**config.mk**
```make
export PLATFORM = asap7
export DESIGN_NAME = calc_cmd_issuer_flat
export DESIGN_NICKNAME = d
export VERILOG_FILES = /design/src/rtl/calc_pkg.sv /design/src/rtl/calc_cmd_issuer_if.sv /design/src/rtl/calc_key_fifo.sv /design/src/rtl/calc_cmd_issuer.sv /design/src/flat_wrapper.sv
export SDC_FILE = /design/constraint.sdc
export NUM_CORES = 1
export LEC_CHECK = 0
export BUFFER_PORTS_ARGS = -buffer_cell BUFx4_ASAP7_75t_R
export CORE_ASPECT_RATIO = 0.8
export CORE_MARGIN = 1.2
export CORE_UTILIZATION = 59
export CORNER = TC
export CTS_CLUSTER_SIZE = 40
export DETAILED_ROUTE_END_ITERATION = 8
export PLACE_DENSITY = 0.83
export RECOVER_POWER = 50
export SYNTH_ARGS = -nofsm -noshare
export SYNTH_HDL_FRONTEND = slang
export SYNTH_SLANG_ARGS = --single-unit
```
**constraint.sdc**
```tcl
# times in ps, capacitances in fF
create_clock -name clock -period 301 [get_ports clock]
set_clock_uncertainty 10 [all_clocks]
set_input_delay 30.1 -clock clock [delete_from_list [all_inputs] [get_ports clock]]
set_output_delay 30.1 -clock clock [all_outputs]
set_load 0.5 [all_outputs]
```
**src/rtl/calc_pkg.sv**
```systemverilog
// Shared command/status codes and issuer state encoding for the calculator keypad path.
package calc_pkg;
    localparam logic [3:0] CMD_ADD         = 4'b1010;
    localparam logic [3:0] CMD_SUB         = 4'b1011;
    localparam logic [3:0] CMD_MUL         = 4'b1100;
    localparam logic [3:0] CMD_EQ          = 4'b1110;
    localparam logic [3:0] CMD_BS          = 4'b1111;
    localparam logic [3:0] CMD_NOP_DEFAULT = 4'b1101;

    localparam logic [1:0] ST_ERR   = 2'b00;
    localparam logic [1:0] ST_BUSY  = 2'b01;
    localparam logic [1:0] ST_READY = 2'b10;

    typedef enum logic [1:0] {
        S_IDLE      = 2'd0,
        S_ISSUE     = 2'd1,
        S_WAIT_DONE = 2'd2,
        S_ERROR     = 2'd3
    } issuer_state_e;
endpackage

```
**src/rtl/calc_cmd_issuer_if.sv**
```systemverilog
// Keypad/calculator-facing signal bundle of calc_cmd_issuer.
// Display capture signals exist only when CALC_DISP_CAPTURE_EN is defined.
interface calc_cmd_issuer_if #(
    parameter int DEPTH = 4
);
    localparam int LW = $clog2(DEPTH) + 1;

    logic          key_valid;
    logic [3:0]    key_code;
    logic          key_ready;
    logic [1:0]    status;
    logic [3:0]    cmd;
    logic [LW-1:0] fifo_level;
    logic          issuing;
    logic          err;
    logic          timeout;
`ifdef CALC_DISP_CAPTURE_EN
    logic [3:0]    data;
    logic [3:0]    pos;
    logic [31:0]   disp_digits;
    logic          disp_valid;

    modport master (
        input  key_valid, key_code, status, data, pos,
        output key_ready, cmd, fifo_level, issuing, err, timeout, disp_digits, disp_valid
    );
    modport slave (
        output key_valid, key_code, status, data, pos,
        input  key_ready, cmd, fifo_level, issuing, err, timeout, disp_digits, disp_valid
    );
`else
    modport master (
        input  key_valid, key_code, status,
        output key_ready, cmd, fifo_level, issuing, err, timeout
    );
    modport slave (
        output key_valid, key_code, status,
        input  key_ready, cmd, fifo_level, issuing, err, timeout
    );
`endif
endinterface

```
**src/rtl/calc_key_fifo.sv**
```systemverilog
// Small key-code FIFO with occupancy output; flush empties it in one cycle.
module calc_key_fifo #(
    parameter int DEPTH = 4,
    parameter int W     = 4
) (
    input  logic                   clock,
    input  logic                   reset,
    input  logic                   i_flush,
    input  logic                   i_push,
    input  logic [W-1:0]           i_data,
    input  logic                   i_pop,
    output logic [W-1:0]           o_head,
    output logic [$clog2(DEPTH):0] o_level,
    output logic                   o_full,
    output logic                   o_empty
);
    localparam int AW = $clog2(DEPTH);

    logic [W-1:0] r_mem [DEPTH];
    logic [AW-1:0] r_wr;
    logic [AW-1:0] r_rd;
    logic [AW:0]   r_level;
    logic          w_do_push;
    logic          w_do_pop;

    assign o_full    = (r_level == (AW+1)'(DEPTH));
    assign o_empty   = (r_level == '0);
    assign w_do_pop  = i_pop && !o_empty;
    // A push into a full FIFO is legal only when the head leaves in the same cycle.
    assign w_do_push = i_push && (!o_full || w_do_pop);
    assign o_head    = r_mem[r_rd];
    assign o_level   = r_level;

    always_ff @(posedge clock) begin
        if (reset || i_flush) begin
            r_wr    <= '0;
            r_rd    <= '0;
            r_level <= '0;
        end else begin
            if (w_do_push) r_wr <= r_wr + 1'b1;
            if (w_do_pop)  r_rd <= r_rd + 1'b1;
            case ({w_do_push, w_do_pop})
                2'b10:   r_level <= r_level + 1'b1;
                2'b01:   r_level <= r_level - 1'b1;
                default: r_level <= r_level;
            endcase
        end
    end

    always_ff @(posedge clock) begin
        if (w_do_push) r_mem[r_wr] <= i_data;
    end
endmodule

```
**src/rtl/calc_cmd_issuer.sv**
```systemverilog
// Keypad-side command issuer: queues key codes and hands them to the calculator over a
// ready/busy status handshake. Optional display rebuild enabled by CALC_DISP_CAPTURE_EN.
module calc_cmd_issuer
    import calc_pkg::*;
#(
    parameter int         DEPTH   = 4,
    parameter int         TIMEOUT = 16,
    parameter logic [3:0] NOP_CMD = CMD_NOP_DEFAULT
) (
    input logic               clock,
    input logic               reset,
    calc_cmd_issuer_if.master bus
);
    localparam int LW    = $clog2(DEPTH) + 1;
    localparam int CNT_W = $clog2(TIMEOUT) + 1;

    issuer_state_e    r_state, w_state_nxt;
    logic [3:0]       r_cmd, w_cmd_nxt;
    logic [CNT_W-1:0] r_cnt, w_cnt_nxt;
    logic             r_err, w_err_nxt;
    logic             r_timeout, w_timeout_nxt;

    logic [3:0]       w_head;
    logic [LW-1:0]    w_level;
    logic             w_full;
    logic             w_empty;
    logic             w_launch;
    logic             w_push;
    logic             w_flush;
    logic             w_key_ready;

    calc_key_fifo #(.DEPTH(DEPTH), .W(4)) u_fifo (
        .clock   (clock),
        .reset   (reset),
        .i_flush (w_flush),
        .i_push  (w_push),
        .i_data  (bus.key_code),
        .i_pop   (w_launch),
        .o_head  (w_head),
        .o_level (w_level),
        .o_full  (w_full),
        .o_empty (w_empty)
    );

    assign w_launch = (r_state == S_IDLE) && !r_err && !w_empty && (bus.status == ST_READY);

    always_ff @(posedge clock) begin
        if (reset) begin
            r_state   <= S_IDLE;
            r_cmd     <= NOP_CMD;
            r_cnt     <= '0;
            r_err     <= 1'b0;
            r_timeout <= 1'b0;
        end else begin
            r_state   <= w_state_nxt;
            r_cmd     <= w_cmd_nxt;
            r_cnt     <= w_cnt_nxt;
            r_err     <= w_err_nxt;
            r_timeout <= w_timeout_nxt;
        end
    end

    always_comb begin
        w_state_nxt   = r_state;
        w_cmd_nxt     = r_cmd;
        w_cnt_nxt     = r_cnt;
        w_err_nxt     = r_err;
        w_timeout_nxt = 1'b0;
        case (r_state)
            S_IDLE: begin
                w_cmd_nxt = NOP_CMD;
                if (w_launch) begin
                    w_cmd_nxt   = w_head;
                    w_cnt_nxt   = '0;
                    w_state_nxt = S_ISSUE;
                end
            end
            S_ISSUE: begin
                if (bus.status == ST_BUSY) begin
                    w_cmd_nxt   = NOP_CMD;
                    w_state_nxt = S_WAIT_DONE;
                end else if (bus.status == ST_READY) begin
                    // Calc never acknowledged: the command is abandoned, not retried.
                    if (r_cnt == CNT_W'(TIMEOUT - 1)) begin
                        w_timeout_nxt = 1'b1;
                        w_cmd_nxt     = NOP_CMD;
                        w_state_nxt   = S_IDLE;
                    end else begin
                        w_cnt_nxt = r_cnt + 1'b1;
                    end
                end
            end
            S_WAIT_DONE: begin
                w_cmd_nxt = NOP_CMD;
                if (bus.status == ST_READY) w_state_nxt = S_IDLE;
            end
            default: begin
                w_cmd_nxt = NOP_CMD;
            end
        endcase
        if (bus.status == ST_ERR) begin
            w_err_nxt   = 1'b1;
            w_cmd_nxt   = NOP_CMD;
            w_state_nxt = S_ERROR;
        end
    end

    always_comb begin
        w_key_ready    = !w_full && !r_err && !(bus.key_valid && (bus.key_code == NOP_CMD));
        w_push         = bus.key_valid && w_key_ready;
        w_flush        = (r_state == S_ERROR) || (bus.status == ST_ERR);
        bus.key_ready  = w_key_ready;
        bus.cmd        = r_cmd;
        bus.fifo_level = w_level;
        bus.issuing    = (r_state == S_ISSUE) || (r_state == S_WAIT_DONE);
        bus.err        = r_err;
        bus.timeout    = r_timeout;
    end

`ifdef CALC_DISP_CAPTURE_EN
    logic [31:0] r_disp;
    logic        r_pos_was7;
    logic        r_disp_valid;

    // A frame is complete when position 7 is followed directly by a wrap to 0.
    always_ff @(posedge clock) begin
        if (reset) begin
            r_disp       <= '0;
            r_pos_was7   <= 1'b0;
            r_disp_valid <= 1'b0;
        end else begin
            if (bus.pos <= 4'd7) r_disp[{bus.pos[2:0], 2'b00} +: 4] <= bus.data;
            r_pos_was7   <= (bus.pos == 4'd7);
            r_disp_valid <= r_pos_was7 && (bus.pos == 4'd0);
        end
    end

    assign bus.disp_digits = r_disp;
    assign bus.disp_valid  = r_disp_valid;
`else
`endif
endmodule

```
**src/flat_wrapper.sv**
```systemverilog
// flat-port wrapper written by rule: the top's interface ports become plain ports
module calc_cmd_issuer_flat import calc_pkg::*;
#(
    parameter int         DEPTH   = 4,
    parameter int         TIMEOUT = 16,
    parameter logic [3:0] NOP_CMD = CMD_NOP_DEFAULT
)
  (clock, reset, bus_key_valid, bus_key_code, bus_status, bus_key_ready, bus_cmd, bus_fifo_level, bus_issuing, bus_err, bus_timeout);
  calc_cmd_issuer_if #(.DEPTH(DEPTH)) bus_i ();
  input logic clock;
  input logic reset;
  input wire logic [$bits(bus_i.key_valid)-1:0] bus_key_valid;
  input wire logic [$bits(bus_i.key_code)-1:0] bus_key_code;
  input wire logic [$bits(bus_i.status)-1:0] bus_status;
  output wire logic [$bits(bus_i.key_ready)-1:0] bus_key_ready;
  output wire logic [$bits(bus_i.cmd)-1:0] bus_cmd;
  output wire logic [$bits(bus_i.fifo_level)-1:0] bus_fifo_level;
  output wire logic [$bits(bus_i.issuing)-1:0] bus_issuing;
  output wire logic [$bits(bus_i.err)-1:0] bus_err;
  output wire logic [$bits(bus_i.timeout)-1:0] bus_timeout;
  assign bus_i.key_valid = bus_key_valid;
  assign bus_i.key_code = bus_key_code;
  assign bus_i.status = bus_status;
  assign bus_key_ready = bus_i.key_ready;
  assign bus_cmd = bus_i.cmd;
  assign bus_fifo_level = bus_i.fifo_level;
  assign bus_issuing = bus_i.issuing;
  assign bus_err = bus_i.err;
  assign bus_timeout = bus_i.timeout;
  calc_cmd_issuer #(.DEPTH(DEPTH), .TIMEOUT(TIMEOUT), .NOP_CMD(NOP_CMD)) u_core (.clock(clock), .reset(reset), .bus(bus_i));
endmodule
```
**asap7_excerpts/config.mk**
```make
# Some lines of asap7/config.mk
# The design's config.mk overrides what is set with ?=.
export DONT_USE_CELLS          = *x1p*_ASAP7* *xp*_ASAP7*
export DONT_USE_CELLS          += SDF* ICG*
export PLACE_DENSITY ?= 0.60
export MIN_ROUTING_LAYER       ?= M2
export MIN_CLK_ROUTING_LAYER   ?= M4
export MAX_ROUTING_LAYER       ?= M7
```
**asap7_excerpts/tech.lef**
```lef
# Some lines of asap7/lef/asap7_tech_1x_201209.lef
LAYER M2
  TYPE ROUTING ;
  DIRECTION HORIZONTAL ;
  WIDTH 0.018 ;
  PITCH 0.045 0.036 ;
END M2
LAYER M3
  TYPE ROUTING ;
  DIRECTION VERTICAL ;
  PITCH 0.036 ;
  WIDTH 0.018 ;
END M3
LAYER M4
  TYPE ROUTING ;
  DIRECTION HORIZONTAL ;
  PITCH 0.048 ;
  WIDTH 0.024 ;
END M4
LAYER M5
  TYPE ROUTING ;
  DIRECTION VERTICAL ;
  PITCH 0.048 ;
  WIDTH 0.024 ;
END M5
LAYER M6
  TYPE ROUTING ;
  DIRECTION HORIZONTAL ;
  PITCH 0.064 ;
  WIDTH 0.032 ;
END M6
LAYER M7
  TYPE ROUTING ;
  DIRECTION VERTICAL ;
  PITCH 0.064 ;
  WIDTH 0.032 ;
  TYPE ROUTING ;
  DIRECTION VERTICAL ;
END M7
# Some lines of asap7/lef/asap7sc7p5t_28_R_1x_220121a.lef
SITE asap7sc7p5t
  CLASS CORE ;
  SIZE 0.054 BY 0.270 ;
END asap7sc7p5t
```
**asap7_excerpts/setRC.tcl**
```tcl
# Some lines of asap7/setRC.tcl
# kohm/um and fF/um, for estimates until the routed wires are extracted.
set_layer_rc -layer M2 -resistance 4.62311E-02 -capacitance 1.84542E-01
set_layer_rc -layer M3 -resistance 3.63251E-02 -capacitance 1.53955E-01
set_layer_rc -layer M4 -resistance 2.03083E-02 -capacitance 1.89434E-01
set_layer_rc -layer M5 -resistance 1.93005E-02 -capacitance 1.71593E-01
set_layer_rc -layer M6 -resistance 1.18619E-02 -capacitance 1.76146E-01
set_layer_rc -layer M7 -resistance 1.25311E-02 -capacitance 1.47030E-01
set_wire_rc -signal -resistance 3.23151E-02 -capacitance 1.73323E-01
set_wire_rc -clock -resistance 5.13971E-02 -capacitance 1.44549E-01
```
**asap7_excerpts/cells.lib**
```liberty
/* Excerpt of the cell library that the flow read, with its values unchanged. It holds, for a
   selection of cell families, the type with the most instances after synthesis of run 1. Some cells
   of the worst setup path after synthesis of run 1 are included. Some of that path's arcs have
   their delay table, with only the index points near the path's slews and loads. Of an arc's
   conditions, only those that set its delay on the path are kept. The other tables are samples, cut
   to their first index points. Units and nominal conditions, the same in each file, are given once.
   Everything else is left out. */
/* asap7/lib/NLDM/asap7sc7p5t_AO_RVT_TT_nldm_211120.lib.gz */
library (asap7sc7p5t_AO_RVT_TT_nldm_211120) {
  delay_model : table_lookup;
  capacitive_load_unit (1,ff);
  leakage_power_unit : "1pW";
  time_unit : "1ps";
  voltage_unit : "1V";
  nom_temperature : 25;
  nom_voltage : 0.7;
  operating_conditions (PVT_0P7V_25C) {
    process : 1;
    temperature : 25;
    voltage : 0.7;
  }
  lu_table_template (delay_template_7x7_x1) {
    variable_1 : input_net_transition;
    variable_2 : total_output_net_capacitance;
  }
  cell (AO21x1_ASAP7_75t_R) {
    area : 0.08748;
    pin (Y) {
      direction : output;
      function : "(A1 * A2) + (B)";
      timing () {
        related_pin : "A2";
        timing_sense : positive_unate;
        timing_type : combinational;
        cell_rise (delay_template_7x7_x1) {
          index_1 ("20, 40");
          index_2 ("0.72, 1.44, 2.88");
          values ( \
            "21.2231, 24.5057, 30.5382", \
            "25.2341, 28.6033, 34.7902" \
          );
        }
      }
    }
    pin (A1) {
      direction : input;
      capacitance : 0.556025;
    }
    pin (A2) {
      direction : input;
      capacitance : 0.57002;
    }
    pin (B) {
      direction : input;
      capacitance : 0.570737;
    }
  }
  cell (AO32x2_ASAP7_75t_R) {
    area : 0.13122;
    pin (Y) {
      direction : output;
      function : "(A1 * A2 * A3) + (B1 * B2)";
      timing () {
        related_pin : "A3";
        timing_sense : positive_unate;
        timing_type : combinational;
        when : "(A1 * A2 * B1 * !B2)";
        cell_rise (delay_template_7x7_x1) {
          index_1 ("20, 40");
          index_2 ("1.44, 2.88, 5.76");
          values ( \
            "30.9717, 35.2432, 42.3094", \
            "34.2543, 38.5337, 45.6352" \
          );
        }
      }
    }
    pin (A1) {
      direction : input;
      capacitance : 0.508399;
    }
    pin (A2) {
      direction : input;
      capacitance : 0.416656;
    }
    pin (A3) {
      direction : input;
      capacitance : 0.463995;
    }
    pin (B1) {
      direction : input;
      capacitance : 0.444464;
    }
    pin (B2) {
      direction : input;
      capacitance : 0.401344;
    }
  }
}
/* asap7/lib/NLDM/asap7sc7p5t_INVBUF_RVT_TT_nldm_220122.lib.gz */
library (asap7sc7p5t_INVBUF_RVT_TT_nldm_211120) {
  cell (INVx1_ASAP7_75t_R) {
    area : 0.04374;
    leakage_power () {
      value : 51.1588;
    }
    pin (Y) {
      direction : output;
      function : "!A";
    }
    pin (A) {
      direction : input;
      capacitance : 0.619928;
    }
  }
}
/* asap7/lib/NLDM/asap7sc7p5t_SEQ_RVT_TT_nldm_220123.lib */
library (asap7sc7p5t_SEQ_RVT_TT_nldm_220123) {
  lu_table_template (delay_template_7x7) {
    variable_1 : input_net_transition;
    variable_2 : total_output_net_capacitance;
  }
  power_lut_template (passive_power_template_7x1) {
    variable_1 : input_transition_time;
  }
  cell (DFFHQNx1_ASAP7_75t_R) {
    area : 0.2916;
    leakage_power () {
      value : 229.737;
    }
    pin (QN) {
      direction : output;
      function : "IQN";
      timing () {
        related_pin : "CLK";
        timing_sense : non_unate;
        timing_type : rising_edge;
        cell_fall (delay_template_7x7) {
          index_1 ("5, 10");
          index_2 ("2.88, 5.76, 11.52");
          values ( \
            "58.9449, 71.3712, 92.0028", \
            "60.6831, 73.1098, 93.7363" \
          );
        }
      }
    }
    pin (CLK) {
      direction : input;
      capacitance : 0.474736;
      internal_power () {
        when : "(!D * !QN)";
        fall_power (passive_power_template_7x1) {
          index_1 ("5, 10, 20");
          values ( \
            "0.573837, 0.570405, 0.564506" \
          );
        }
      }
    }
    pin (D) {
      direction : input;
      capacitance : 0.558822;
    }
    ff (IQN,IQNN) {
      clocked_on : "CLK";
      next_state : "!D";
    }
  }
}
/* asap7/lib/NLDM/asap7sc7p5t_SIMPLE_RVT_TT_nldm_211120.lib.gz */
library (asap7sc7p5t_SIMPLE_RVT_TT_nldm_211120) {
  lu_table_template (delay_template_7x7_x1) {
    variable_1 : input_net_transition;
    variable_2 : total_output_net_capacitance;
  }
  power_lut_template (power_template_7x7_x1) {
    variable_1 : input_transition_time;
    variable_2 : total_output_net_capacitance;
  }
  cell (AND3x2_ASAP7_75t_R) {
    area : 0.10206;
    pin (Y) {
      direction : output;
      function : "(A * B * C)";
      timing () {
        related_pin : "C";
        timing_sense : positive_unate;
        timing_type : combinational;
        cell_rise (delay_template_7x7_x1) {
          index_1 ("10, 20");
          index_2 ("1.44, 2.88");
          values ( \
            "29.4697, 33.7003", \
            "31.2282, 35.4503" \
          );
        }
      }
    }
    pin (A) {
      direction : input;
      capacitance : 0.590458;
    }
    pin (B) {
      direction : input;
      capacitance : 0.550805;
    }
    pin (C) {
      direction : input;
      capacitance : 0.584114;
    }
  }
  cell (AND4x2_ASAP7_75t_R) {
    area : 0.11664;
    pin (Y) {
      direction : output;
      function : "(A * B * C * D)";
      timing () {
        related_pin : "D";
        timing_sense : positive_unate;
        timing_type : combinational;
        cell_rise (delay_template_7x7_x1) {
          index_1 ("10, 20, 40");
          index_2 ("1.44, 2.88, 5.76");
          values ( \
            "36.7973, 41.5265, 49.1926", \
            "38.3768, 43.1163, 50.7862", \
            "41.1233, 45.8647, 53.5304" \
          );
        }
      }
    }
    pin (A) {
      direction : input;
      capacitance : 0.594102;
    }
    pin (B) {
      direction : input;
      capacitance : 0.551155;
    }
    pin (C) {
      direction : input;
      capacitance : 0.548683;
    }
    pin (D) {
      direction : input;
      capacitance : 0.565816;
    }
  }
  cell (NAND2x1_ASAP7_75t_R) {
    area : 0.08748;
    leakage_power () {
      value : 91.2355;
    }
    pin (Y) {
      direction : output;
      function : "(!A) + (!B)";
      internal_power () {
        related_pin : "B";
        rise_power (power_template_7x7_x1) {
          index_1 ("5, 10, 20");
          index_2 ("0.72, 1.44");
          values ( \
            "0.193895, 0.201608", \
            "0.186267, 0.19231", \
            "0.178721, 0.183319" \
          );
        }
      }
    }
    pin (A) {
      direction : input;
      capacitance : 0.990183;
    }
    pin (B) {
      direction : input;
      capacitance : 0.990331;
    }
  }
  cell (NAND3x1_ASAP7_75t_R) {
    area : 0.16038;
    pin (Y) {
      direction : output;
      function : "(!A) + (!B) + (!C)";
      timing () {
        related_pin : "C";
        timing_sense : negative_unate;
        timing_type : combinational;
        cell_rise (delay_template_7x7_x1) {
          index_1 ("40, 80, 160");
          index_2 ("0.72, 1.44, 2.88");
          values ( \
            "26.6235, 30.1082, 36.1532", \
            "36.7988, 41.532, 49.5741", \
            "51.4997, 57.6009, 69.02" \
          );
        }
      }
    }
    pin (A) {
      direction : input;
      capacitance : 1.29358;
    }
    pin (B) {
      direction : input;
      capacitance : 1.26033;
    }
    pin (C) {
      direction : input;
      capacitance : 1.208;
    }
  }
}
```
* Yosys cells after proc, flatten, opt, wreduce, memory -nomap -nowiden
Memories as Yosys holds them, arrays and structs flattened. A register that Yosys moved wholly into a read port is not among the register bits.
Index checks and enable logic that the tools add are counted.
** Word-level totals
- Register bits after elaboration :: 20
- RAM bits :: 16
- Input bits :: 9
- Output and inout bits :: 11
- Logic and storage cells :: 87
- Memories :: 1
** Memory list
- u_core.u_fifo.r_mem :: depth 4, bits a word 4, rd ports 1, clocked after Yosys merged registers in 1, write ports 1, line calc_key_fifo.sv:19 : logic [W-1:0] r_mem [DEPTH];
** Operators by class
- Add/sub/neg operators :: 5
- Equal/unequal tests :: 20
- Multiplexer cells :: 23
- Bitwise gates (word level) :: 2
- Reduce and logical (&&, ||, !) cells :: 28
** Operators by type and width (count)
- 2-to-1 mux 5 bit :: 4
- 2-to-1 mux 2 bit :: 8
- 2-to-1 mux 4 bit :: 4
- case mux 5 bit (2 select lines) :: 1
- AND reduction 5 bit :: 2
- logical AND 1 bit :: 9
- != test 3 x 1 -> 1 bit, second input constant :: 3
- == test 2 bit, second input constant :: 4
- != test 4 x 1 -> 1 bit, second input constant :: 2
- case mux 4 bit (2 select lines) :: 1
- == test 2 x 1 -> 1 bit, second input constant :: 3
- != test 2 bit, second input constant :: 3
- case mux 2 bit (3 select lines) :: 1
- case mux 3 bit (2 select lines) :: 1
- adder 5 x 1 -> 5 bit, second input constant :: 1
- == test 5 x 4 -> 1 bit, second input constant :: 1
- adder 2 x 1 -> 2 bit, second input constant :: 2
- == test 4 bit, second input constant :: 1
- logical NOT 1 bit :: 4
- logical NOT 2 bit :: 2
- logical OR 1 bit :: 4
- nonzero test 2 bit :: 2
- nonzero test 4 bit :: 1
- OR reduction 4 bit :: 1
- 10 further kinds :: 13

* Longest topological paths before layout
Gate-level depths: netlist of run 1.
- Depth after elaboration :: 9
- Depth in mapped cells :: 7
- Gate-level depth less buffers :: 5

* Modules after synthesis
Synthesis of run 1 repeated with hierarchy kept, for this count alone.
** Unflattened totals
- Cell total of the unflattened synthesis :: 233
- Area, all modules :: 28.868 sq um
** Modules (own cells, without submodules)
- calc_key_fifo :: times used 1, cells an instance 148, area each 18.677 sq um, sequential area each 7.290 sq um
- calc_cmd_issuer :: times used 1, cells an instance 85, area each 10.191 sq um, sequential area each 3.791 sq um

* Worst setup path after synthesis of run 1
OpenSTA, ideal clock, no wires.
- Kind :: register to register
- Start point :: register u_core.u_fifo.r_level[2], in the netlist u_core.u_fifo.o_level[2]
- End point :: register u_core.r_cnt[2]
- Library setup time :: 20.2 ps
- Arrival time :: 223.5 ps
- Required time :: 270.8 ps
- Setup slack :: 47.4 ps
- Stages on the path, launching flop included :: 6
- Path buffers :: 0
- Clock period less this slack :: 253.6 ps
- Cells stage by stage :: DFFHQNx1 NAND3x1 AND4x2 AO32x2 AO21x1 AND3x2
** On the way
- Longest elaborated chain between the ends :: 6
** Ends and longest elaborated chain
- start, declared :: line calc_key_fifo.sv:22 : logic [AW:0] r_level;
- start signal, assigned :: line calc_key_fifo.sv:43 : 2'b10: r_level <= r_level + 1'b1;
- start signal, assigned :: line calc_key_fifo.sv:44 : 2'b01: r_level <= r_level - 1'b1;
- start signal, assigned :: line calc_key_fifo.sv:45 : default: r_level <= r_level;
- logical NOT 3 bit :: line calc_key_fifo.sv:27 : assign o_empty = (r_level == '0);
- logical NOT 1 bit :: line calc_cmd_issuer.sv:45 : assign w_launch = (r_state == S_IDLE) && !r_err && !w_empty && (bus.status == ST_READY);
- logical AND 1 bit (2 in series) :: line calc_cmd_issuer.sv:45
- != test 2 bit (no source line)
- AND reduction 5 bit (no source line)
- end signal, assigned :: line calc_cmd_issuer.sv:57 : r_cnt <= w_cnt_nxt;
- end, declared :: line calc_cmd_issuer.sv:19 : logic [CNT_W-1:0] r_cnt, w_cnt_nxt;
No other way between the ends.
A chain may end at the register's enable or synchronous reset.

* Worst setup path after layout of run 1
Same ends and word-level chain as after synthesis.

* Cells and area after synthesis of run 1, for the excerpt's cell types
** Instances and area
- DFFHQNx1 :: count 38, area 11.081 sq um
- NAND2x1 :: count 32, area 2.799 sq um
- INVx1 :: count 28, area 1.225 sq um
- AO21x1 :: count 14, area 1.225 sq um
- NAND3x1 :: count 3, area 0.481 sq um
- AND4x2 :: count 3, area 0.350 sq um
- AO32x2 :: count 1, area 0.131 sq um
- AND3x2 :: count 1, area 0.102 sq um
- types not in the excerpt (20) :: count 99, area 10.366 sq um
- all cells :: count 219, area 27.760 sq um

* Cell delays on the worst setup path before layout of run 1
OpenSTA, ideal clock, no wires.
** Launch
- Kind :: register to register
- Clock arrival at the launching flip-flop :: 0.0 ps
** Arcs
- DFFHQNx1 :: pins CLK to QN, edges rise to fall, input transition 0.0 ps, output load 3.82 fF, cell delay 61.3 ps
- NAND3x1 :: pins C to Y, edges fall to rise, input transition 40.9 ps, output load 1.03 fF, cell delay 28.4 ps
- AND4x2 :: pins D to Y, edges rise to rise, input transition 28.1 ps, output load 4.80 fF, cell delay 49.3 ps
- AO32x2 :: pins A3 to Y, edges rise to rise, input transition 32.1 ps, output load 2.70 fF, cell delay 36.7 ps
- AO21x1 :: pins A2 to Y, edges rise to rise, input transition 21.1 ps, output load 0.58 fF, cell delay 20.8 ps
- AND3x2 :: pins C to Y, edges rise to rise, input transition 10.1 ps, output load 0.56 fF, cell delay 26.9 ps
** At the end point
- Arrival time :: 223.5 ps
- Required time :: 270.9 ps
- Setup slack :: 47.4 ps

==> results of run 1 <==
## final timing paths
check                                                            from  cells past startpoint                           end  slack [ps]
worst max-delay path            u_core.u_fifo.o_level[2]$_SDFFE_PP0P_                      5  u_core.r_cnt[2]$_SDFFE_PP0P_          28
worst min-delay path                                    bus_status[0]                      3   u_core.bus.err$_SDFFE_PP0P_           4
worst max register to register  u_core.u_fifo.o_level[2]$_SDFFE_PP0P_                      5  u_core.r_cnt[2]$_SDFFE_PP0P_          28
worst min register to register           u_core.r_cnt[3]$_SDFFE_PP0P_                      1  u_core.r_cnt[3]$_SDFFE_PP0P_          43
## worst min-delay path: stages
cell and delay, ps:
BUFx4_ASAP7_75t_R 20, OR2x2_ASAP7_75t_R 24, AOI21x1_ASAP7_75t_R 11
## kinds of logic after synthesis
group	share of synthesized area, %
AO/OA/AOI/OAI	22.5
XOR/XNOR	1.73
buffers and inverters	7.04
flip-flops	39.9
AND/OR/NAND/NOR	28.8
## flip-flops by register name, summed over array words and instances (netlist names), named ones only
register               count
u_core.bus.err             1
u_core.bus.timeout         1
u_core.r_state             2
u_core.u_fifo.r_rd         2
u_core.bus.cmd             4
u_core.r_cnt               5
u_core.u_fifo.r_mem       16
u_core.u_fifo.o_level      3
u_core.u_fifo.r_wr         2
## area by class of cell
cell class / instances / share of cell area, %
flip-flops and latches: 38 / 35.0
inverters: 28 / 3.87
well taps: 44 / 4.05
multi-input cells: 145 / 46.5
repair buffers: 28 / 8.24
clock buffers: 8 / 2.39
## per-stage QoR
step | hold WS [ps] | std cells | utilization, % | cell area (µm²)
final | 4.45 | 291 | 70.0 | 31.7
after global routing | 1.60 | 291 | 70.0 | 31.7
after CTS | 2.51 | 291 | 70.1 | 31.7
after detailed placement | 43.8 | 276 | 67.3 | 30.4
after global placement | 43.6 | 276 | 67.3 | 30.4
after floorplan | 22.8 | 219 | - | 27.8
## layout by cell type, fill, tap and decap left out, types with 2 or more instances in the layout
master                instances
XNOR2x2_ASAP7_75t_R           2
AND4x2_ASAP7_75t_R            2
NAND3x1_ASAP7_75t_R           3
NAND2x1_ASAP7_75t_R          32
OR4x1_ASAP7_75t_R             5
AOI21x1_ASAP7_75t_R           5
AO32x1_ASAP7_75t_R            4
OR2x2_ASAP7_75t_R             6
OA211x2_ASAP7_75t_R           6
AOI211x1_ASAP7_75t_R          5
AO21x1_ASAP7_75t_R           14
BUFx4_ASAP7_75t_R            19
INVx1_ASAP7_75t_R            28
AND2x2_ASAP7_75t_R           17
BUFx2_ASAP7_75t_R            14
OA21x2_ASAP7_75t_R           20
OAI21x1_ASAP7_75t_R           2
AND4x1_ASAP7_75t_R            3
DFFHQNx1_ASAP7_75t_R         38
AND5x1_ASAP7_75t_R            2
NOR2x1_ASAP7_75t_R            4
AND3x1_ASAP7_75t_R            8
## repair_timing
item	CTS	global route
hold buffers	7	0
setup endpoints to repair	0	0
hold endpoints to repair	20	0
## metal layers
layer / track usage [%] / vias up / part of all wire, %
M4: 2.28 / 15 / 9.5
M3: 11.1 / 92 / 41
M2: 16.8 / 1015 / 46
M5: 2.52 / 0 / 3.6
M1: - / 792 / -
M7: 0 / - / 0
M6: 0 / 0 / 0
## power by group
group           total, W  switching (W)  internal (W)
logic          0.0000808      0.0000316     0.0000492
registers       0.000191      0.0000146      0.000176
clock network  0.0000888      0.0000488     0.0000400
total           0.000361      0.0000950      0.000266
==> impl_results.rst, run 1 <==
.. list-table::
   :header-rows: 1

   * - Metric
     - Value
   * - Critical Path Slowest Stage Cell
     - DFFHQNx1_ASAP7_75t_R
   * - Fmax
     - about 3.7 GHz
   * - CTS tree
     - done
   * - Maximum fanout encountered on the critical timing path
     - 7
   * - Detailed-route wire length
     - 441 µm
   * - Floorplan core area
     - roughly 45 µm²
   * - #FFs+latches synth
     - 38
   * - Floorplan row count
     - 22
   * - GRT Util Overall
     - 6.68%
   * - Final period utilization
     - just over 90%
   * - Clock root buffer
     - BUFx2_ASAP7_75t_R
   * - Most repeated cell in the gate-level netlist after synthesis
     - DFFHQNx1_ASAP7_75t_R
   * - Number of detailed-routing iterations run before antenna repair
     - 4
   * - Final number of setup-violating endpoints
     - 0
   * - Die area
     - roughly 86 µm²
   * - Async S/R FF share, synth
     - 0%
   * - Area added between synthesis and finish
     - 14.1%
   * - Share of the synthesized area in the top cell type
     - between 30% and 40%
   * - Slowest cell delay on critical path
     - about 74 ps
   * - DRT M2 WL
     - 201 µm
   * - Final HPWL from detailed placement
     - about 330 µm
   * - Number of nets with antenna violations after routing
     - 0
   * - CTS Sinks
     - 38
   * - Setup fix buffers added after clock tree synthesis
     - 0
   * - Die span in x
     - about 10 µm
   * - Number of H-tree levels
     - 2
   * - Slew Viols, Final
     - 0
   * - Clk Latency, worst-skew pair
     - 53 ps
   * - Element type at the critical path end
     - register
   * - Path category of the worst min-delay check
     - in2reg
   * - Sum of negative setup slack
     - 0 ps
   * - Most used standard cells in the synthesized netlist
     - DFFHQNx1_ASAP7_75t_R (38), NAND2x1_ASAP7_75t_R (32), INVx1_ASAP7_75t_R (28), OA21x2_ASAP7_75t_R (20), AND2x2_ASAP7_75t_R (17)
   * - Number of warning messages in the yosys log
     - 1
   * - Total buffers and inverters traversed by the critical path
     - 0
   * - Syn Nets
     - between 200 and 250
   * - Area taken by multi-input logic gates
     - 14.7 µm²
   * - Share of final-layout standard cells stronger than drive strength 1
     - between 30% and 40%
   * - Final Wtd Congestion
     - between 0.5 and 0.6
   * - Iter 0 DRT Violations
     - 27
   * - Setup repair after global routing missed its margin
     - no
   * - Die Y-Extent
     - around 8.5 µm
   * - M4 WL post-DR
     - about 42 µm
   * - Post-placement worst setup slack
     - 37.5 ps
   * - Slew at the pin closest to its max-slew limit
     - 76.2 ps
   * - Static Leak
     - 28.1 nW
   * - Number of inserted filler cells in the final layout
     - about 240
   * - Count of inserted antenna diode cells
     - 0
   * - Detailed-route wire length per cell
     - 1.52 µm
   * - Total power of the final layout
     - approximately 0.00036 W
   * - Amount of wire on M3 after detailed routing
     - around 180 µm
   * - Largest cells by area after synthesis
     - DFFHQNx1_ASAP7_75t_R (40%), NAND2x1_ASAP7_75t_R (10%), OA21x2_ASAP7_75t_R (7.4%)
   * - Crit path max-delay family
     - simple AND/OR/NAND/NOR gates
   * - CTS resizes
     - 0
   * - Cell area after technology mapping
     - about 28 µm²
   * - Via count of the first global-routing pass
     - 1,663
   * - Mapped Cells
     - 219
   * - Pin count of the biggest net entering global routing
     - 12
   * - Worst EP arrival
     - 305 ps
   * - Required time worst endpoint
     - approximately 330 ps
   * - Vias after detailed routing
     - about 1,900
   * - Sequential Area
     - ~11 µm²
   * - Total count of hold-check failures in the final report
     - 0
   * - # IOs
     - 20
   * - # port buffers
     - 19
   * - Number of DRC violations after detailed routing
     - 0
   * - Synthesized area divided by synthesized cell count
     - between 0.1 and 0.15 µm²
   * - CP Launch Type
     - register
   * - Setup Crit Path Kind
     - reg2reg
   * - Most used flip-flop cell after synthesis
     - DFFHQNx1_ASAP7_75t_R
   * - Clock transition at path regs
     - between 30 and 40 ps
   * - Number of nets at the end of the flow
     - 255
   * - Max clock buf depth
     - 2
   * - Tightest slew margin relative to the limit
     - 76.2%
   * - Worst vdd ir
     - 3410 µV
   * - Pwr Density
     - between 10,000 and 15,000 nW/µm²
   * - Number of vias per cell
     - around 6.6
   * - Residual overflow from global routing
     - 0
   * - Max Cap Viol
     - 0
   * - Number of buffers added by the clock tree synthesis step
     - 5
   * - Unique masters post-synth
     - 28
   * - Cell type with the highest aggregate area in the netlist
     - DFFHQNx1_ASAP7_75t_R
   * - First-pass GRT wire length
     - around 730 µm
   * - Initial core utilization
     - between 60% and 70%
   * - Share of synthesized area occupied by flip-flops and latches
     - approximately 40%
   * - Status
     - finished clean
   * - Sequence of cells on the critical path
     - NAND3x1 -> AND4x1 -> AO32x2 -> AO21x1 -> AND3x2
   * - Least setup slack across all paths after layout
     - between 20 and 30 ps
   * - Min Tclk post-route
     - roughly 270 ps
No activity file was read; power rests on OpenSTA's default activity.
==> inputs of run 2 (changes only) <==
- CELL_PAD_IN_SITES_DETAIL_PLACEMENT: default -> 1
- CELL_PAD_IN_SITES_GLOBAL_PLACEMENT: default -> 1
- CORE_UTILIZATION: 59 -> 47
==> run 2 against run 1 <==
Net effect: flip-flop and latch count unchanged; register-to-register slack about the same; setup slack got worse by 0.54 ps; critical path depth unchanged; cell count increased by 1.4%; global-route usage decreased by 0.31 points; combinational power increased by 2%; total power decreased by 3.4%; count of clock-buffer cells in the layout decreased by 1; utilization decreased by 13 points; non-clock buffer count unchanged; critical path type unchanged.
==> impl_results.rst, run 2 (synthesized netlist as in run 1, its figures left out) <==
.. list-table::
   :header-rows: 1

   * - Metric
     - Value
   * - Residual overflow from global routing
     - 0
   * - Status
     - finished clean
   * - Clock root buffer
     - BUFx2_ASAP7_75t_R
   * - Total count of hold-check failures in the final report
     - 0
   * - Area added between synthesis and finish
     - 13.9%
   * - Floorplan row count
     - 24
   * - CP Launch Type
     - register
   * - Final-layout worst hold slack
     - 4.68 ps
   * - Die area
     - just over 100 µm²
   * - Fmax
     - about 3.7 GHz
   * - Highest-count cells in the layout ignoring fill and taps
     - DFFHQNx1_ASAP7_75t_R (38), NAND2x1_ASAP7_75t_R (32), INVx1_ASAP7_75t_R (28), OA21x2_ASAP7_75t_R (20), BUFx4_ASAP7_75t_R (19)
   * - Sum of negative setup slack
     - 0 ps
   * - First-pass GRT wire length
     - approximately 840 µm
   * - Final period utilization
     - 91.0%
   * - Maximum fanout encountered on the critical timing path
     - 7
   * - Initial core utilization
     - between 50 and 60%
   * - Post-placement worst setup slack
     - 34.6 ps
   * - M4 WL post-DR
     - 21 µm
   * - Worst EP arrival
     - about 310 ps
   * - DRT M2 WL
     - about 240 µm
   * - Post-route insts no fill
     - between 200 and 300
   * - Pin count of the biggest net entering global routing
     - 12
   * - Max clock buf depth
     - 2
   * - Worst reg2reg setup slack
     - 27 ps
   * - Highest metal layer used by the detailed router
     - M5
   * - CTS resizes
     - 0
   * - Final HPWL from detailed placement
     - 387 µm
   * - CTS Sinks
     - 38
   * - Path category of the worst min-delay check
     - in2reg
   * - Final number of setup-violating endpoints
     - 0
   * - Number of buffers inserted for hold repair after clock tree synthesis
     - 7
   * - Cell total after placement
     - between 200 and 300
   * - Clock transition at path regs
     - about 33 ps
   * - Required time worst endpoint
     - ~330 ps
   * - Setup Crit Path Kind
     - reg2reg
   * - Pwr Density
     - about 11,000 nW/µm²
   * - # IOs
     - 20
   * - Fin util
     - a little under three fifths
   * - Die span in x
     - 11.0 µm
   * - Number of DRC violations after detailed routing
     - 0
   * - Top register by number of flip-flops
     - u_core.u_fifo.r_mem
   * - Die Y-Extent
     - 9.27 µm
   * - Slew Viols, Final
     - 0
   * - Via count of the first global-routing pass
     - about 1,900
   * - Static Leak
     - 27.8 nW
   * - Clk Latency, worst-skew pair
     - between 50 and 60 ps
   * - Least setup slack across all paths after layout
     - between 20 and 30 ps
   * - Max Cap Viol
     - 0
   * - Number of detailed-routing iterations run before antenna repair
     - 3
   * - Number of vias per cell
     - ~6.5
   * - Count of inserted antenna diode cells
     - 0
   * - CTS tree
     - done
   * - Tightest slew margin relative to the limit
     - ~75%
   * - # port buffers
     - 19
   * - Vias after detailed routing
     - approximately 1,900
   * - Amount of wire on M3 after detailed routing
     - between 200 and 250 µm
   * - Flip-flop count of the largest register, all copies and words added
     - 16
   * - Detailed-route wire length
     - approximately 500 µm
   * - Number of H-tree levels
     - 2
   * - Number of nets at the end of the flow
     - ~260
   * - GRT Util Overall
     - between 6 and 7%
   * - Floorplan core area
     - about 55 µm²
   * - Number of inserted filler cells in the final layout
     - 415
   * - Number of buffers added by the clock tree synthesis step
     - 5
   * - Worst vdd ir
     - between 2000 and 2500 µV
   * - Share of final-layout standard cells stronger than drive strength 1
     - a little under two fifths
   * - Setup repair after global routing missed its margin
     - no
   * - Iter 0 DRT Violations
     - 53
   * - Min Tclk post-route
     - between 200 and 300 ps
   * - Number of nets with antenna violations after routing
     - 0
   * - Final Wtd Congestion
     - around 0.53
   * - Slew at the pin closest to its max-slew limit
     - about 80 ps
   * - Most frequent standard cell in the layout excluding fill and tap cells
     - DFFHQNx1_ASAP7_75t_R
   * - Detailed-route wire length per cell
     - 1.70 µm
   * - Setup fix buffers added after clock tree synthesis
     - 0
   * - Element type at the critical path end
     - register
[run 2: cell types whose count changed in the layout (fill, tap and decap cells not counted)]
cell                delta
BUFx10_ASAP7_75t_R     -1
BUFx4f_ASAP7_75t_R     -1
INVx3_ASAP7_75t_R      +1
BUFx2_ASAP7_75t_R      +1
[run 2: layout make-up]
cell class	count	area [µm²]	share of cell area [%]
Multi-Input combinational cell	145	14.7	46.5
Timing Repair Buffer	28	2.61	8.26
Clock inverter	1	0.0729	0.231
Tap cell	48	1.40	4.43
Inverter	28	1.22	3.87
Sequential cell	38	11.1	35.1
Clock buffer	7	0.510	1.61
[run 2: path summary, 6_finish.rpt]
path	start	endpoint	cells past startpoint
worst max-delay path	u_core.u_fifo.o_level[2]$_SDFFE_PP0P_	u_core.r_cnt[2]$_SDFFE_PP0P_	5
worst min-delay path	bus_status[0]	u_core.bus.err$_SDFFE_PP0P_	3
worst max register to register	u_core.u_fifo.o_level[2]$_SDFFE_PP0P_	u_core.r_cnt[2]$_SDFFE_PP0P_	5
worst min register to register	u_core.r_cnt[3]$_SDFFE_PP0P_	u_core.r_cnt[3]$_SDFFE_PP0P_	1
[run 2: critical path, stage by stage, from the launching register on]
cell	delay (ps)
DFFHQNx1_ASAP7_75t_R	74
NAND3x1_ASAP7_75t_R	31
AND4x1_ASAP7_75t_R	57
AO32x2_ASAP7_75t_R	42
AO21x1_ASAP7_75t_R	22
AND3x2_ASAP7_75t_R	27
[run 2: layer usage]
| metal | track usage, % | vias up |
|---|---|---|
| M2 | 15.8 | 1057 |
| M6 | 0 | 0 |
| M1 | - | 792 |
| M3 | 11.2 | 41 |
| M5 | 2.44 | 0 |
| M7 | 0 | - |
| M4 | 1.60 | 21 |
[run 2: per-stage QoR]
stage               power, W  instance area, µm²
floorplan           0.000265                27.8
global placement    0.000277                30.5
detailed placement  0.000279                30.5
CTS                 0.000349                31.6
global route        0.000360                31.6
finish              0.000348                31.6
[run 2: power by group]
group          switching, W  total (W)  internal (W)
clock             0.0000500  0.0000748     0.0000248
combinational     0.0000329  0.0000821     0.0000492
sequential        0.0000151   0.000192      0.000176
==> inputs of run 3 (changes only) <==
--- a/config.mk
+++ b/config.mk
@@ -10,8 +10,7 @@
 export CELL_PAD_IN_SITES_GLOBAL_PLACEMENT = 1
 export CORE_ASPECT_RATIO = 0.8
-export CORE_MARGIN = 1.2
 export CORE_UTILIZATION = 47
 export CORNER = TC
-export CTS_CLUSTER_SIZE = 40
+export CTS_CLUSTER_SIZE = 8
 export DETAILED_ROUTE_END_ITERATION = 8
 export PLACE_DENSITY = 0.83
==> constraint.sdc (replaced) <==
# times in ps, capacitances in fF
create_clock -name clock -period 301 [get_ports clock]
set_clock_uncertainty 10 [all_clocks]
set_input_delay 45.15 -clock clock [delete_from_list [all_inputs] [get_ports clock]]
set_output_delay 45.15 -clock clock [all_outputs]
set_load 0.5 [all_outputs]
==> run 3 against run 2 <==
Net effect: critical endpoint unchanged; largest power group unchanged; register-to-register slack got worse by 3 ps; non-clock buffer count fell by 3; global-route usage up 0.70 points; sequential power is essentially flat; via count grew 1.4%; cell count decreased by 0.34%; hold slack better by 1.9 ps.
==> impl_results.rst, run 3 (synthesized netlist as in run 1, its figures left out) <==
.. list-table::
   :header-rows: 1

   * - Metric
     - Value
   * - Area taken by multi-input logic gates
     - approximately 15 µm²
   * - Floorplan row count
     - 25
   * - Cell total after placement
     - 284
   * - Die area
     - about 94 µm²
   * - Worst EP arrival
     - approximately 310 ps
   * - Initial core utilization
     - approximately half
   * - Sw power
     - ~0.00010 W
   * - Setup Crit Path Kind
     - reg2reg
   * - Max clock buf depth
     - 2
   * - Pin count of the biggest net entering global routing
     - 14
   * - Portion of total power attributed to the clock network
     - approximately 31%
   * - Number of inserted filler cells in the final layout
     - 418
   * - Final number of setup-violating endpoints
     - 0
   * - Switching part of the total
     - between 20% and 30%
   * - Tightest slew margin relative to the limit
     - between 70% and 80%
   * - Highest-count cells in the layout ignoring fill and taps
     - DFFHQNx1_ASAP7_75t_R (38), NAND2x1_ASAP7_75t_R (32), INVx1_ASAP7_75t_R (28), OA21x2_ASAP7_75t_R (20), BUFx4_ASAP7_75t_R (19)
   * - Top register by number of flip-flops
     - u_core.u_fifo.r_mem
   * - Number of DRC violations after detailed routing
     - 0
   * - First-pass GRT wire length
     - roughly 850 µm
   * - # port buffers
     - 19
   * - Maximum fanout encountered on the critical timing path
     - 7
   * - Number of H-tree levels
     - 2
   * - Detailed-route wire length
     - around 500 µm
   * - Most frequent standard cell in the layout excluding fill and tap cells
     - DFFHQNx1_ASAP7_75t_R
   * - Total count of hold-check failures in the final report
     - 0
   * - Slew at the pin closest to its max-slew limit
     - about 80 ps
   * - GRT Util Overall
     - a little over 7%
   * - CTS Sinks
     - 38
   * - Fraction of power consumed by sequential logic
     - roughly 48%
   * - Required time worst endpoint
     - 336 ps
   * - Number of detailed-routing iterations run before antenna repair
     - 2
   * - Number of vias per cell
     - approximately 6.6
   * - CTS tree
     - done
   * - CP Launch Type
     - register
   * - Clock root buffer
     - BUFx2_ASAP7_75t_R
   * - Static Leak
     - 28.7 nW
   * - Area added between synthesis and finish
     - 15.2%
   * - Fmax
     - approximately 3.6 GHz
   * - Number of nets at the end of the flow
     - about 250
   * - Final period utilization
     - 92.1%
   * - Post-route insts no fill
     - around 290
   * - Sequential Area
     - 11.1 µm²
   * - Die span in x
     - between 10 and 15 µm
   * - Slew Viols, Final
     - 0
   * - Crit Reg-Reg Startpoint
     - u_core.u_fifo.o_level[2]$_SDFFE_PP0P_
   * - Flip-flop count of the largest register, all copies and words added
     - 16
   * - CTS resizes
     - 0
   * - Number of buffers added by the clock tree synthesis step
     - 5
   * - Worst vdd ir
     - about 4000 µV
   * - Setup repair after global routing missed its margin
     - no
   * - Clk Latency, worst-skew pair
     - roughly 56 ps
   * - Residual overflow from global routing
     - 0
   * - Share of total power in combinational logic
     - roughly a fifth
   * - Share of final-layout standard cells stronger than drive strength 1
     - 36.5%
   * - Floorplan core area
     - around 58 µm²
   * - Vias after detailed routing
     - between 1,500 and 2,000
   * - Number of nets with antenna violations after routing
     - 0
   * - Die Y-Extent
     - approximately 8.9 µm
   * - Internal power component
     - approximately 0.00029 W
   * - Min Tclk post-route
     - 277 ps
   * - # IOs
     - 20
   * - Detailed-route wire length per cell
     - around 1.7 µm
   * - Clock transition at path regs
     - ~43 ps
   * - Pwr Density
     - approximately 12,000 nW/µm²
   * - Path category of the worst min-delay check
     - in2reg
   * - Count of inserted antenna diode cells
     - 0
   * - Fin util
     - roughly 56%
   * - Setup fix buffers added after clock tree synthesis
     - 0
   * - Sum of negative setup slack
     - 0 ps
   * - Status
     - finished clean
   * - Element type at the critical path end
     - register
   * - Final Wtd Congestion
     - ~0.54
   * - Final HPWL from detailed placement
     - about 380 µm
   * - Via count of the first global-routing pass
     - ~1,900
   * - Startpoint of the worst setup timing path
     - u_core.u_fifo.o_level[2]$_SDFFE_PP0P_
   * - Max Cap Viol
     - 0
   * - Iter 0 DRT Violations
     - 22
   * - Startpoint of the lowest-slack hold path
     - bus_key_code[3]
[run 3: cell types whose count changed in the layout (fill, tap and decap cells not counted), sizes merged]
cell  change
BUF       -3
[run 3: metal layers]
metal / routed length (µm) / global-route usage, % / part of all wire, %
M7: 0 / 0 / 0
M6: 0 / 0 / 0
M5: 14 / 2.01 / 2.8
M4: 33 / 2.34 / 6.6
M3: 214 / 12.6 / 43
M2: 240 / 17.6 / 48
[run 3: worst paths after layout]
check,end,slack [ps],depth (start not counted)
worst max-delay path,u_core.r_cnt[2]$_SDFFE_PP0P_,24,5
worst min-delay path,u_core.u_fifo.r_mem[3][3]$_DFFE_PP_,7,2
worst max register to register,u_core.r_cnt[2]$_SDFFE_PP0P_,24,5
worst min register to register,u_core.r_cnt[3]$_SDFFE_PP0P_,43,1
[run 3: area by class of cell]
class,count,share of cell area [%]
multi-input cells,145,46.0
flip-flops and latches,38,34.6
repair buffers,25,7.52
well taps,50,4.56
inverters,28,3.83
clock buffers,7,3.14
clock inverters,1,0.319
[run 3: repair_timing]
item | CTS | global route
setup endpoints to repair | 0 | 0
hold endpoints to repair | 4 | 0
hold buffers | 2 | 0
[run 3: per-stage QoR]
step / total power (W) / setup slack, ps / hold slack, ps / area, µm²
3_3_place_gp: 0.000278 / 38.4 / 43.7 / 30.8
3_5_place_dp: 0.000279 / 34.8 / 44.9 / 30.8
4_1_cts: 0.000396 / 27.4 / 7.13 / 32.0
6_report: 0.000395 / 23.9 / 6.62 / 32.0
5_1_grt: 0.000405 / 16.6 / 3.36 / 32.0
2_1_floorplan: 0.000265 / 47.4 / 37.9 / 27.8
[run 3: power by group through the flow]
stage	registers [W]	clock network, W	logic, W
2_1_floorplan	0.000196	0	0.0000692
3_3_place_gp	0.000197	0	0.0000812
3_5_place_dp	0.000197	0	0.0000824
4_1_cts	0.000190	0.000122	0.0000834
5_1_grt	0.000191	0.000127	0.0000874
6_report	0.000190	0.000123	0.0000826
[run 3: critical path, stage by stage, from the launching register on]
cell and delay (ps):
DFFHQNx1_ASAP7_75t_R 75, NAND3x1_ASAP7_75t_R 30, AND4x1_ASAP7_75t_R 58, AO32x2_ASAP7_75t_R 42, AO21x1_ASAP7_75t_R 22, AND3x2_ASAP7_75t_R 27
